[src/rtl/mac_8.sv]
// Sequential 8-bit multiply-accumulate stage wrapped around the combinational mul_8.
// Accepts Len operand pairs on a valid/ready stream and presents their product sum downstream.

module mul_8 (
  input  logic [7:0]  a,
  input  logic [7:0]  b,
  output logic [15:0] prod
);

  assign prod = 16'(a) * 16'(b);

endmodule

module mac_8 #(
  parameter int unsigned Len  = 4,
  parameter int unsigned AccW = 18
) (
  input  logic            clk_i,
  input  logic            rst_ni,
  input  logic            valid_i,
  output logic            ready_o,
  input  logic [7:0]      a_i,
  input  logic [7:0]      b_i,
  output logic            valid_o,
  input  logic            ready_i,
  output logic [AccW-1:0] acc_o,
  output logic            ovf_o
);

  localparam int unsigned CntW = $clog2(Len + 1);

  typedef enum logic [1:0] {
    ACCUM = 2'd0,
    DRAIN = 2'd1,
    HOLD  = 2'd2
  } state_t;

  state_t            state_q, state_d;
  logic [7:0]        a_q, b_q;
  logic              pv_q;
  logic [15:0]       prod;
  logic [AccW-1:0]   acc_q;
  logic              ovf_q;
  logic [CntW-1:0]   cnt_q;
  logic              accept;
  logic              last;
  logic [AccW:0]     sum;

  mul_8 u_mul (
    .a    (a_q),
    .b    (b_q),
    .prod (prod)
  );

  assign accept = valid_i && ready_o;
  assign last   = (cnt_q == CntW'(Len - 1));
  assign sum    = {1'b0, acc_q} + (AccW + 1)'(prod);

  assign acc_o = acc_q;
  assign ovf_o = ovf_q;

  // Handshake flags are decoded from state only; reset gates both low.
  always_comb begin
    state_d = state_q;
    ready_o = 1'b0;
    valid_o = 1'b0;
    case (state_q)
      ACCUM: begin
        ready_o = rst_ni;
        if (valid_i && last) state_d = DRAIN;
      end
      DRAIN: state_d = HOLD;
      HOLD: begin
        valid_o = rst_ni;
        if (ready_i) state_d = ACCUM;
      end
      default: state_d = ACCUM;
    endcase
  end

  always_ff @(posedge clk_i) begin
    if (!rst_ni) begin
      state_q <= ACCUM;
      a_q     <= 8'd0;
      b_q     <= 8'd0;
      pv_q    <= 1'b0;
      acc_q   <= '0;
      ovf_q   <= 1'b0;
      cnt_q   <= '0;
    end else begin
      state_q <= state_d;
      pv_q    <= accept;
      if (accept) begin
        a_q   <= a_i;
        b_q   <= b_i;
        cnt_q <= cnt_q + CntW'(1);
      end
      // No product is ever in flight while HOLD, so clear and add never collide.
      if (state_q == HOLD && ready_i) begin
        acc_q <= '0;
        ovf_q <= 1'b0;
        cnt_q <= '0;
      end else if (pv_q) begin
        acc_q <= sum[AccW-1:0];
        ovf_q <= ovf_q | sum[AccW];
      end
    end
  end

endmodule

[config.mk]
export PLATFORM = ihp-sg13g2
export DESIGN_NAME = mac_8
export DESIGN_NICKNAME = d
export VERILOG_FILES = /design/src/rtl/mac_8.sv
export SDC_FILE = /design/constraint.sdc
export NUM_CORES = 1
export LEC_CHECK = 0
export ABC_AREA = 1
export BUFFER_PORTS_ARGS = -buffer_cell sg13g2_buf_2
export CORE_ASPECT_RATIO = 0.5
export CORE_MARGIN = 18
export CORE_UTILIZATION = 55
export DETAILED_ROUTE_END_ITERATION = 7
export HOLD_SLACK_MARGIN = 0.05
export PLACE_DENSITY_LB_ADDON = 0.25
export SYNTH_ARGS = -nofsm -noshare
export SYNTH_HDL_FRONTEND = slang
export SYNTH_SLANG_ARGS = --single-unit
[constraint.sdc]
create_clock -name clk_i -period 4 [get_ports clk_i]
set_input_delay 0.6 -clock clk_i [delete_from_list [all_inputs] [get_ports clk_i]]
set_output_delay 0.6 -clock clk_i [all_outputs]
set_load 0.1 [all_outputs]
==> metrics, run 1 <==
Post-Syn Instances 753; post-detailed-placement half-perimeter wirelength 12000 um; number of nets with antenna violations after routing 0; cell row count 23; critical path endpoint category register; maximum number of pins on one net before global-route repair 9; fin nets 864; WP data arrival 2.98 ns; hold violation total from the final report 0; Die ar. 26600 um2; summed area of non-filler cells in the final layout 9250 um2; count of filler cells inserted in the layout 910; first-pass GRT wire length 23800 um; Switching Fraction 0.274; Hold Worst Slack 0.258 ns; mean post-synth cell area 11.5 um2; Yosys reg bits 41; fraction of layout cells with a size suffix above 1 0.118; cell area after placement 9000 um2; Remaining Overflow, GRT 0; die width 213 um; post-layout utilization of the core 0.603; relative contribution of combinational cells to total power 0.236; net load switching power 323 uW; f_max 0.342 GHz; Total Routing Usage GR 0.0740; Worst Slack Setup Final 1.08 ns; total number of clock tree sinks 41; pwr/cell area 127 nW/um2; # placed instances 833; total power of the final layout 1.18 mW; antenna violations before repair 0; via count of the routed design 4427; number of maximum-capacitance violations 0; number of cells on the worst reg-to-reg path 23; final standard cell count with taps included and fillers excluded 849; cell at the root of the clock tree buf_8; vertical die dimension 125 um; level count of the clock H-tree 3; worst-case headroom to the max-slew limit 0.906; setup total negative slack 0 ns; internal power 854 uW; cell taking the most area after synthesis dfrbpq_1; final setup skew 0.00740 ns; pins over their fanout limit 0; worst hold endpoint state_q[0]; largest buffer count on any clock path 2; tapcells inserted 0; Avg Vias per Cell 5.21; total length of routed Metal3 wires 6460 um; CP cell instances buf_1 -> nand2_1 -> xnor2_1 -> xor2_1 -> xor2_1 -> xnor2_1 -> nor2_1 -> a21oi_1 -> o21ai_1 -> nand2_2 -> o21ai_1 -> nand2_2 -> nand2_2 -> nand3_1 -> nand2_2 -> nand2_2 -> nand2_2 -> nand2_2 -> o21ai_1 -> nand3_1 -> nand2_2 -> nand3_1 -> a21oi_2; core footprint 15400 um2; clock input transition at the sequential cells of the worst setup and hold paths 0.04 ns; part of the power in registers 0.511; required arrival time at the worst endpoint 4.06 ns; GPL Wtd Cong 0.462; final clock period utilization by the worst path 0.730; number of ports placed on the die boundary 41; Tightest Pin Transition 0.236 ns; Min Clock Period, post-route 2.92 ns; most used cell along the critical path nand2_2; run status finished clean; number of iterations in the first detailed-routing pass 4; Peak supply drop 3.89 mV; number of global-route vias before repair 4373; reg-to-reg critical path startpoint a_q[2]; residual DRC count 0; crit-path max FO 5; worst min-delay path class register to register; startpoint type of the worst setup path register; Synth area leaders dfrbpq_1 (23%), nand2_1 (13%), xnor2_1 (11%), a21oi_1 (7.0%), inv_1 (6.0%); Final Routed Wirelength 14200 um; Layout Area Growth over Synthesis 7.10%; critical setup path kind register to register; antenna cell count 0; initial cell density of the core 0.563; Seq/Total Area, Yosys 0.232; pre-CTS worst setup slack 1.11 ns; post-synthesis instance area 8640 um2; Routed Metal4 length 143 um; Metal2 routed wirelength after detailed routing 7570 um; routed wirelength normalized by instance count 16.7 um; worst path buffer plus inverter count 1; Worst path top cell family by delay simple AND/OR/NAND/NOR gates; Min-Delay Path Depth 1; count of buffers added by post-CTS timing repair for setup 0; Cell variety after synth 30; synth warn 1; cts hold-fix bufs 0; setup repair after global routing missed its margin no; clock latency reported for the late side of the worst-skew pair 0.18 ns; cell at the slowest stage of the critical path dfrbpq_1; beginning of the worst hold path cnt_q[2]; IO buf count 40; Resized Gates After CTS 0; end of the worst register-to-register path ovf_o; Detailed Route Iter0 Violations 192; fin. max-slew vios 0; Pleak 411 nW; number of buffers created by CTS 9; delay contributed by the slowest stage of the critical path 0.23 ns; proportion of netlist area held by the largest area contributor 0.232; flop-to-flop setup slack 1.08 ns; clock power share 0.253; clock tree from TritonCTS built; final setup vio count 0
==> layout by cell type, fill, tap and decap left out <==
| cell | count |
|---|---|
| o21ai_1 | 47 |
| or2_2 | 1 |
| xor2_1 | 30 |
| buf_8 | 9 |
| nand2_1 | 154 |
| nor2_1 | 55 |
| nand2_2 | 39 |
| a21oi_2 | 2 |
| a22oi_1 | 6 |
| nand3b_1 | 4 |
| and2_1 | 4 |
| inv_2 | 3 |
| nor2_2 | 2 |
| nand2b_2 | 3 |
| buf_1 | 28 |
| a21o_1 | 2 |
| xnor2_1 | 67 |
| buf_2 | 40 |
| nand3_1 | 54 |
| inv_1 | 103 |
| tiehi | 41 |
| nor2b_2 | 1 |
| nor2b_1 | 23 |
| nor3_1 | 6 |
| dfrbpq_1 | 41 |
| nand2b_1 | 17 |
| a21oi_1 | 67 |
==> flip-flops by register name, indices dropped and copies added, names as in the netlist <==
name	flops
pv_q	1
cnt_q	3
a_q	8
state_q	2
b_q	8
ovf_o	1
acc_o	18
==> cells by family (layout without fill, tap and decap cells) <==
logic type	after synthesis	after routing	share of synthesized area
AOI/OAI and AO/OA	124	124	0.134
xor gates and xnor gates	97	97	0.163
buffers and inverters	127	183	0.120
and+or+nand+nor	363	363	0.350
other	1	41	0.000840
DFF	41	41	0.232
==> power groups by stage <==
| stage | sequential [mW] | clock (mW) | combinational [mW] |
|---|---|---|---|
| 2_1_floorplan | 0.641 | 0 | 0.209 |
| 3_3_place_gp | 0.606 | 0 | 0.271 |
| 3_5_place_dp | 0.607 | 0 | 0.277 |
| 4_1_cts | 0.602 | 0.304 | 0.278 |
| 5_1_grt | 0.604 | 0.322 | 0.307 |
| 6_report | 0.602 | 0.298 | 0.278 |
==> worst register-to-register path, stage delays in order (launching register included) <==
cell and delay, ns:
dfrbpq_1 0.23, buf_1 0.17, nand2_1 0.11, xnor2_1 0.11, xor2_1 0.18, xor2_1 0.15
xnor2_1 0.11, nor2_1 0.12, a21oi_1 0.12, o21ai_1 0.17, nand2_2 0.11, o21ai_1 0.20
nand2_2 0.10, nand2_2 0.05, nand3_1 0.13, nand2_2 0.07, nand2_2 0.05, nand2_2 0.04
nand2_2 0.06, o21ai_1 0.14, nand3_1 0.15, nand2_2 0.06, nand3_1 0.09, a21oi_2 0.07
==> per-layer routing <==
layer	up-vias	track usage	share of wire
Metal1	2527	-	-
Metal2	1857	0.170	0.53
Metal3	41	0.130	0.46
Metal4	2	0	0.010
Metal5	-	0	0.0015
==> cell usage after synthesis <==
master / count
o21ai_1: 47
inv_1: 96
nand3b_1: 4
nor2b_1: 23
a21oi_1: 67
xor2_1: 30
nand2_2: 39
nand2b_1: 17
a22oi_1: 6
tiehi: 1
nor2b_2: 1
nor2_1: 55
buf_8: 12
dfrbpq_1: 41
nand3_1: 54
buf_2: 2
dlygate4sd2_1: 1
a21o_1: 2
and2_1: 4
xnor2_1: 67
buf_4: 1
nor2_2: 2
buf_16: 2
or2_2: 1
nor3_1: 6
buf_1: 10
nand2b_2: 3
nand2_1: 154
inv_2: 3
a21oi_2: 2
==> how the worst max path moves through the flow <==
| stage | endpoint | startpoint | cells after the start |
|---|---|---|---|
| 6_report | ovf_o | a_q[2] | 23 |
| 2_1_floorplan | cnt_q[2] | rst_ni | 9 |
| 5_1_grt | ovf_o | a_q[2] | 23 |
| 3_3_place_gp | ovf_o | a_q[1] | 23 |
| 4_1_cts | ovf_o | a_q[2] | 23 |
| 3_5_place_dp | ovf_o | a_q[2] | 23 |
==> layout make-up <==
type,count,area [um2],area share
clock inverters,7,38.1,0.00412
clock buffers,9,212,0.0229
flip-flops and latches,41,2010,0.217
tie cells,41,298,0.0322
inverters,99,544,0.0588
repair buffers,68,566,0.0612
multi-input cells,584,5590,0.604
Note: power is estimated with default switching activity, not from simulation.
==> inputs of run 2 (changes only) <==
==> constraint.sdc (replaced) <==
create_clock -name clk_i -period 2.94 [get_ports clk_i]
set_input_delay 0.441 -clock clk_i [delete_from_list [all_inputs] [get_ports clk_i]]
set_output_delay 0.441 -clock clk_i [all_outputs]
set_load 0.1 [all_outputs]
==> metrics, run 2 (synthesis gave the netlist of run 1 again) <==
run status finished clean; crit-path max FO 6 (+1); number of buffers created by CTS 9 (unchanged); level count of the clock H-tree 3 (unchanged); Pleak 404 nW (-1.6%); Remaining Overflow, GRT 0 (unchanged); via count of the routed design 4515 (+2.0%); setup total negative slack 0 ns (unchanged); commonest non-fill, non-tap cells in the layout nand2_1 (154), inv_1 (103), xnor2_1 (67), a21oi_1 (66), nand3_1 (54); number of ports placed on the die boundary 41 (unchanged); flip-flop count of the largest register, all copies and words added 18 (unchanged); delay contributed by the slowest stage of the critical path 0.21 ns (-0.02 ns); number of nets with antenna violations after routing 0 (unchanged); Tightest Pin Transition 0.218 ns (-0.0181 ns); first-pass GRT wire length 24500 um (+2.9%); number of global-route vias before repair 4512 (+3.2%); number of iterations in the first detailed-routing pass 4 (unchanged); routed wirelength normalized by instance count 17.0 um (+1.5%); most used cell along the critical path nand2_2; worst min-delay path class register to register; Avg Vias per Cell 5.25 (+0.68%); final clock period utilization by the worst path 0.923 (+0.192); antenna violations before repair 0 (unchanged); IO buf count 40 (unchanged); Min Clock Period, post-route 2.71 ns (-0.209 ns); Die ar. 26600 um2 (unchanged); Worst path top cell family by delay simple AND/OR/NAND/NOR gates; die width 213 um (unchanged); worst path buffer plus inverter count 3 (+2); startpoint type of the worst setup path register; pins over their fanout limit 0 (unchanged); cell at the root of the clock tree buf_8; critical path endpoint category register; WP data arrival 2.77 ns (-0.21 ns); # placed instances 834 (+0.12%); final setup skew 0.00434 ns (-0.00306 ns); clock latency reported for the late side of the worst-skew pair 0.17 ns (about the same); hold violation total from the final report 0 (unchanged); required arrival time at the worst endpoint 2.99 ns (-1.07 ns); cell row count 23 (unchanged); largest buffer count on any clock path 2 (unchanged); vertical die dimension 125 um (unchanged); GPL Wtd Cong 0.463 (+0.19%); final setup vio count 0 (unchanged); cell at the slowest stage of the critical path dfrbpq_1; fraction of layout cells with a size suffix above 1 0.141 (+0.0229); clock tree from TritonCTS built; critical setup path kind register to register; Final Routed Wirelength 14600 um (+2.8%); antenna cell count 0 (unchanged); post-detailed-placement half-perimeter wirelength 12100 um (+0.87%); fin. max-slew vios 0 (unchanged); pwr/cell area 171 nW/um2 (+35%); final standard cell count with taps included and fillers excluded 860 (+1.3%); Total Routing Usage GR 0.0763 (+0.00235); Detailed Route Iter0 Violations 230 (+20%); tapcells inserted 0 (unchanged); initial cell density of the core 0.563 (unchanged); total number of clock tree sinks 41 (unchanged); fin nets 875 (+1.3%); Peak supply drop 13.7 mV (+250%); maximum number of pins on one net before global-route repair 9 (unchanged); core footprint 15400 um2 (unchanged); Layout Area Growth over Synthesis 8.95%; most common cell after layout, fill and taps aside nand2_1; clock input transition at the sequential cells of the worst setup and hold paths 0.03 ns (about the same); number of maximum-capacitance violations 0 (unchanged); f_max 0.369 GHz (+7.7%); worst-case headroom to the max-slew limit 0.913 (+0.00723); residual DRC count 0 (unchanged)
-- run 2: cell count changes in the layout (fill, tap and decap cells not counted), moves of 2 or more --
cell	delta
buf_4	+6
nor2_1	-2
dfrbpq_2	+7
dfrbpq_1	-7
buf_2	+4
nor2_2	+2
-- run 2: per-layer routing --
layer   track usage  share of wire  wire length (um)  vias up
Metal5            0         0.0041                60        -
Metal4      0.00101          0.022               327        5
Metal3        0.131           0.44              6480       67
Metal2        0.178           0.53              7730     1896
Metal1            -              -                 -     2547
-- run 2: repair_timing --
item / CTS / global route
hold buffers: 0 / 0
setup endpoints to repair: 0 / 6
setup buffers: 0 / 10
gates resized for setup: 0 / 21
-- run 2: worst register-to-register path, stage by stage, from the launching register on --
cell and delay [ns]:
dfrbpq_1 0.21, buf_4 0.13, nand2_1 0.07, xnor2_1 0.12, xnor2_1 0.17, xnor2_1 0.14, buf_2 0.11, xnor2_1 0.10
nand2_1 0.08, nand2_1 0.05, nand2_2 0.06, nand2_2 0.05, nand2b_1 0.09, nand3_1 0.13, nand2_1 0.07, nand2_1 0.05
nand2_1 0.06, nand3_1 0.09, buf_4 0.10, nand2_2 0.04, nand2_2 0.05, nand2_2 0.03, nand2_2 0.06, o21ai_1 0.14
nand3_1 0.15, nand2_2 0.06, nand3_1 0.09, a21oi_2 0.07
-- run 2: worst paths after layout --
check	start	to	slack, ns	cells after the start
min	cnt_q[2]	state_q[0]	0.26	1
max reg2reg	a_q[2]	ovf_o	0.23	27
min reg2reg	cnt_q[2]	state_q[0]	0.26	1
max	a_q[2]	ovf_o	0.23	27
-- run 2: power breakdown --
group          internal, mW  switching [mW]
Clock                 0.232           0.171
Sequential            0.797          0.0299
Combinational         0.141           0.241
-- run 2: area by class of cell --
cell class                      count  area [um2]
Fill cell                         910        5940
Multi-Input combinational cell    584        5600
Sequential cell                    41        2020
Timing Repair Buffer               79         697
Inverter                           99         544
Tie cell                           41         298
Clock buffer                        9         212
Clock inverter                      7        38.1
-- run 2: stage by stage --
stage	cell area (um2)	power [mW]	setup slack, ns	utilization	hold slack [ns]
after floorplan	8930	1.16	0.409	-	0.245
after global placement	9010	1.20	0.174	0.587	0.246
after detailed placement	9010	1.20	0.0941	0.587	0.253
after CTS	9260	1.62	0.0773	0.603	0.264
after global routing	9410	1.70	-0.0128	0.613	0.274
final	9410	1.61	0.227	0.613	0.260
==> inputs of run 3 (changes only) <==
--- a/config.mk
+++ b/config.mk
@@ -10,9 +10,11 @@
 export CORE_ASPECT_RATIO = 0.5
 export CORE_MARGIN = 18
 export CORE_UTILIZATION = 55
+export CTS_BUF_LIST = sg13g2_buf_16
 export DETAILED_ROUTE_END_ITERATION = 7
 export HOLD_SLACK_MARGIN = 0.05
 export PLACE_DENSITY_LB_ADDON = 0.25
+export SETUP_SLACK_MARGIN = 0.05
 export SYNTH_ARGS = -nofsm -noshare
 export SYNTH_HDL_FRONTEND = slang
 export SYNTH_SLANG_ARGS = --single-unit
==> metrics, run 3 (synthesis gave the netlist of run 1 again) <==
most common cell after layout, fill and taps aside nand2_1; total length of routed Metal3 wires 6600 um (+1.9%); Pleak 397 nW (-1.8%); flip-flop count of the largest register, all copies and words added 18 (unchanged); Min Clock Period, post-route 2.71 ns (+0.000652 ns); Avg Vias per Cell 5.24 (-0.24%); vertical die dimension 125 um (unchanged); pwr/cell area 194 nW/um2 (+13%); final clock period utilization by the worst path 0.923 (about the same); number of maximum-capacitance violations 0 (unchanged); via count of the routed design 4541 (+0.58%); number of nets with antenna violations after routing 0 (unchanged); number of iterations in the first detailed-routing pass 4 (unchanged); Min-Delay Path Depth 1 (unchanged); cell at the slowest stage of the critical path dfrbpq_2; first-pass GRT wire length 24900 um (+1.6%); startpoint type of the worst setup path register; commonest non-fill, non-tap cells in the layout nand2_1 (150), inv_1 (101), xnor2_1 (67), a21oi_1 (66), nand3_1 (54); Peak supply drop 22.9 mV (+67%); pins over their fanout limit 0 (unchanged); largest buffer count on any clock path 2 (unchanged); maximum number of pins on one net before global-route repair 9 (unchanged); number of cells on the worst reg-to-reg path 27 (unchanged); number of ports placed on the die boundary 41 (unchanged); GPL Wtd Cong 0.463 (unchanged); Total Routing Usage GR 0.0783 (+0.00195); routed wirelength normalized by instance count 17.5 um (+3.1%); Tightest Pin Transition 0.219 ns (+0.00195 ns); most used cell along the critical path nand2_2; final setup vio count 0 (unchanged); clock latency reported for the late side of the worst-skew pair 0.17 ns (about the same); delay contributed by the slowest stage of the critical path 0.22 ns (about the same); end of the worst register-to-register path ovf_o; initial cell density of the core 0.563 (unchanged); die width 213 um (unchanged); cell at the root of the clock tree buf_16; total number of clock tree sinks 41 (unchanged); residual DRC count 0 (unchanged); fraction of layout cells with a size suffix above 1 0.152 (+0.0116); post-detailed-placement half-perimeter wirelength 12100 um (unchanged); worst hold endpoint state_q[0]; setup total negative slack 0 ns (unchanged); critical path endpoint category register; f_max 0.369 GHz (about the same); core footprint 15400 um2 (unchanged); Final Routed Wirelength 15200 um (+4.0%); # placed instances 834 (unchanged); Remaining Overflow, GRT 0 (unchanged); critical setup path kind register to register; beginning of the worst hold path cnt_q[2]; clock input transition at the sequential cells of the worst setup and hold paths 0.03 ns (about the same); antenna cell count 0 (unchanged); crit-path max FO 5 (-1); WP data arrival 2.75 ns (-0.02 ns); tapcells inserted 0 (unchanged); number of buffers created by CTS 9 (unchanged); Detailed Route Iter0 Violations 171 (-26%); IO buf count 40 (unchanged); required arrival time at the worst endpoint 2.98 ns (about the same); Routed Metal4 length 354 um (+8.3%); clock tree from TritonCTS built; Die ar. 26600 um2 (unchanged); final standard cell count with taps included and fillers excluded 867 (+0.81%); setup repair after global routing missed its margin yes; fin. max-slew vios 0 (unchanged); worst min-delay path class register to register; run status finished clean; cell row count 23 (unchanged); reg-to-reg critical path startpoint a_q[1]; Metal2 routed wirelength after detailed routing 8220 um (+6.3%); final setup skew 0.00409 ns (-0.000247 ns); level count of the clock H-tree 3 (unchanged); flop-to-flop setup slack 0.23 ns (about the same); antenna violations before repair 0 (unchanged); worst-case headroom to the max-slew limit 0.912 (about the same); Layout Area Growth over Synthesis 12.6%; fin nets 882 (+0.80%); hold violation total from the final report 0 (unchanged); number of global-route vias before repair 4515 (+0.066%)
[run 3: cell types whose count changed in the layout (fill, tap and decap cells not counted), sizes merged]
cell | before | now
buf | 88 | 95
[run 3: metal layers]
layer / track usage / part of all wire / vias up
Metal3: 0.133 / 0.43 / 70
Metal5: 0 / 0.00046 / -
Metal1: - / - / 2560
Metal4: 0 / 0.023 / 2
Metal2: 0.186 / 0.54 / 1909
[run 3: final cells by class]
| type | instances | area (um2) |
|---|---|---|
| clock buffer | 9 | 408 |
| timing repair buffer | 86 | 780 |
| sequential | 41 | 2030 |
| inverter | 99 | 548 |
| multi-input combinational | 584 | 5630 |
| clock inverter | 7 | 38.1 |
| fill | 868 | 5630 |
| tie | 41 | 298 |
[run 3: report_power, final]
group | internal (mW) | switching (mW) | total, mW
Sequential | 0.799 | 0.0309 | 0.830
Combinational | 0.147 | 0.246 | 0.393
Clock | 0.452 | 0.209 | 0.661
[run 3: what timing repair did]
action / 4_1_cts / 5_1_grt
gates resized for setup: 0 / 35
hold buffers: 0 / 0
hold endpoints to repair: 0 / 0
setup buffers: 0 / 17
endpoints found under the setup margin: 0 / 6
[run 3: worst max path at each step]
stage | startpoint | end | slack (ns) | depth (start not counted)
global route | a_q[1] | acc_o[16] | -0.04 | 28
detailed placement | a_q[2] | ovf_o | 0.09 | 25
floorplan | acc_o[2] | ovf_o | 0.41 | 20
global placement | a_q[2] | ovf_o | 0.17 | 25
CTS | a_q[2] | ovf_o | 0.06 | 25
finish | a_q[1] | ovf_o | 0.23 | 27
[run 3: per-stage QoR]
| stage | util | hold WS [ns] | setup WS [ns] | power, mW | area [um2] |
|---|---|---|---|---|---|
| 6_report | 0.633 | 0.258 | 0.227 | 1.88 | 9730 |
| 3_5_place_dp | 0.587 | 0.253 | 0.0941 | 1.20 | 9010 |
| 3_3_place_gp | 0.587 | 0.246 | 0.174 | 1.20 | 9010 |
| 2_1_floorplan | - | 0.245 | 0.409 | 1.16 | 8930 |
| 5_1_grt | 0.633 | 0.272 | -0.0388 | 1.97 | 9730 |
| 4_1_cts | 0.616 | 0.262 | 0.0621 | 1.88 | 9460 |
[run 3: worst max-delay path: cells and delay by family, from the launching register on]
kind	cells	cell delay [ns]
AOI/OAI and AO/OA	2	0.21
xor gates and xnor gates	4	0.56
buffers and inverters	3	0.32
DFF	1	0.22
and+or+nand+nor	18	1.27
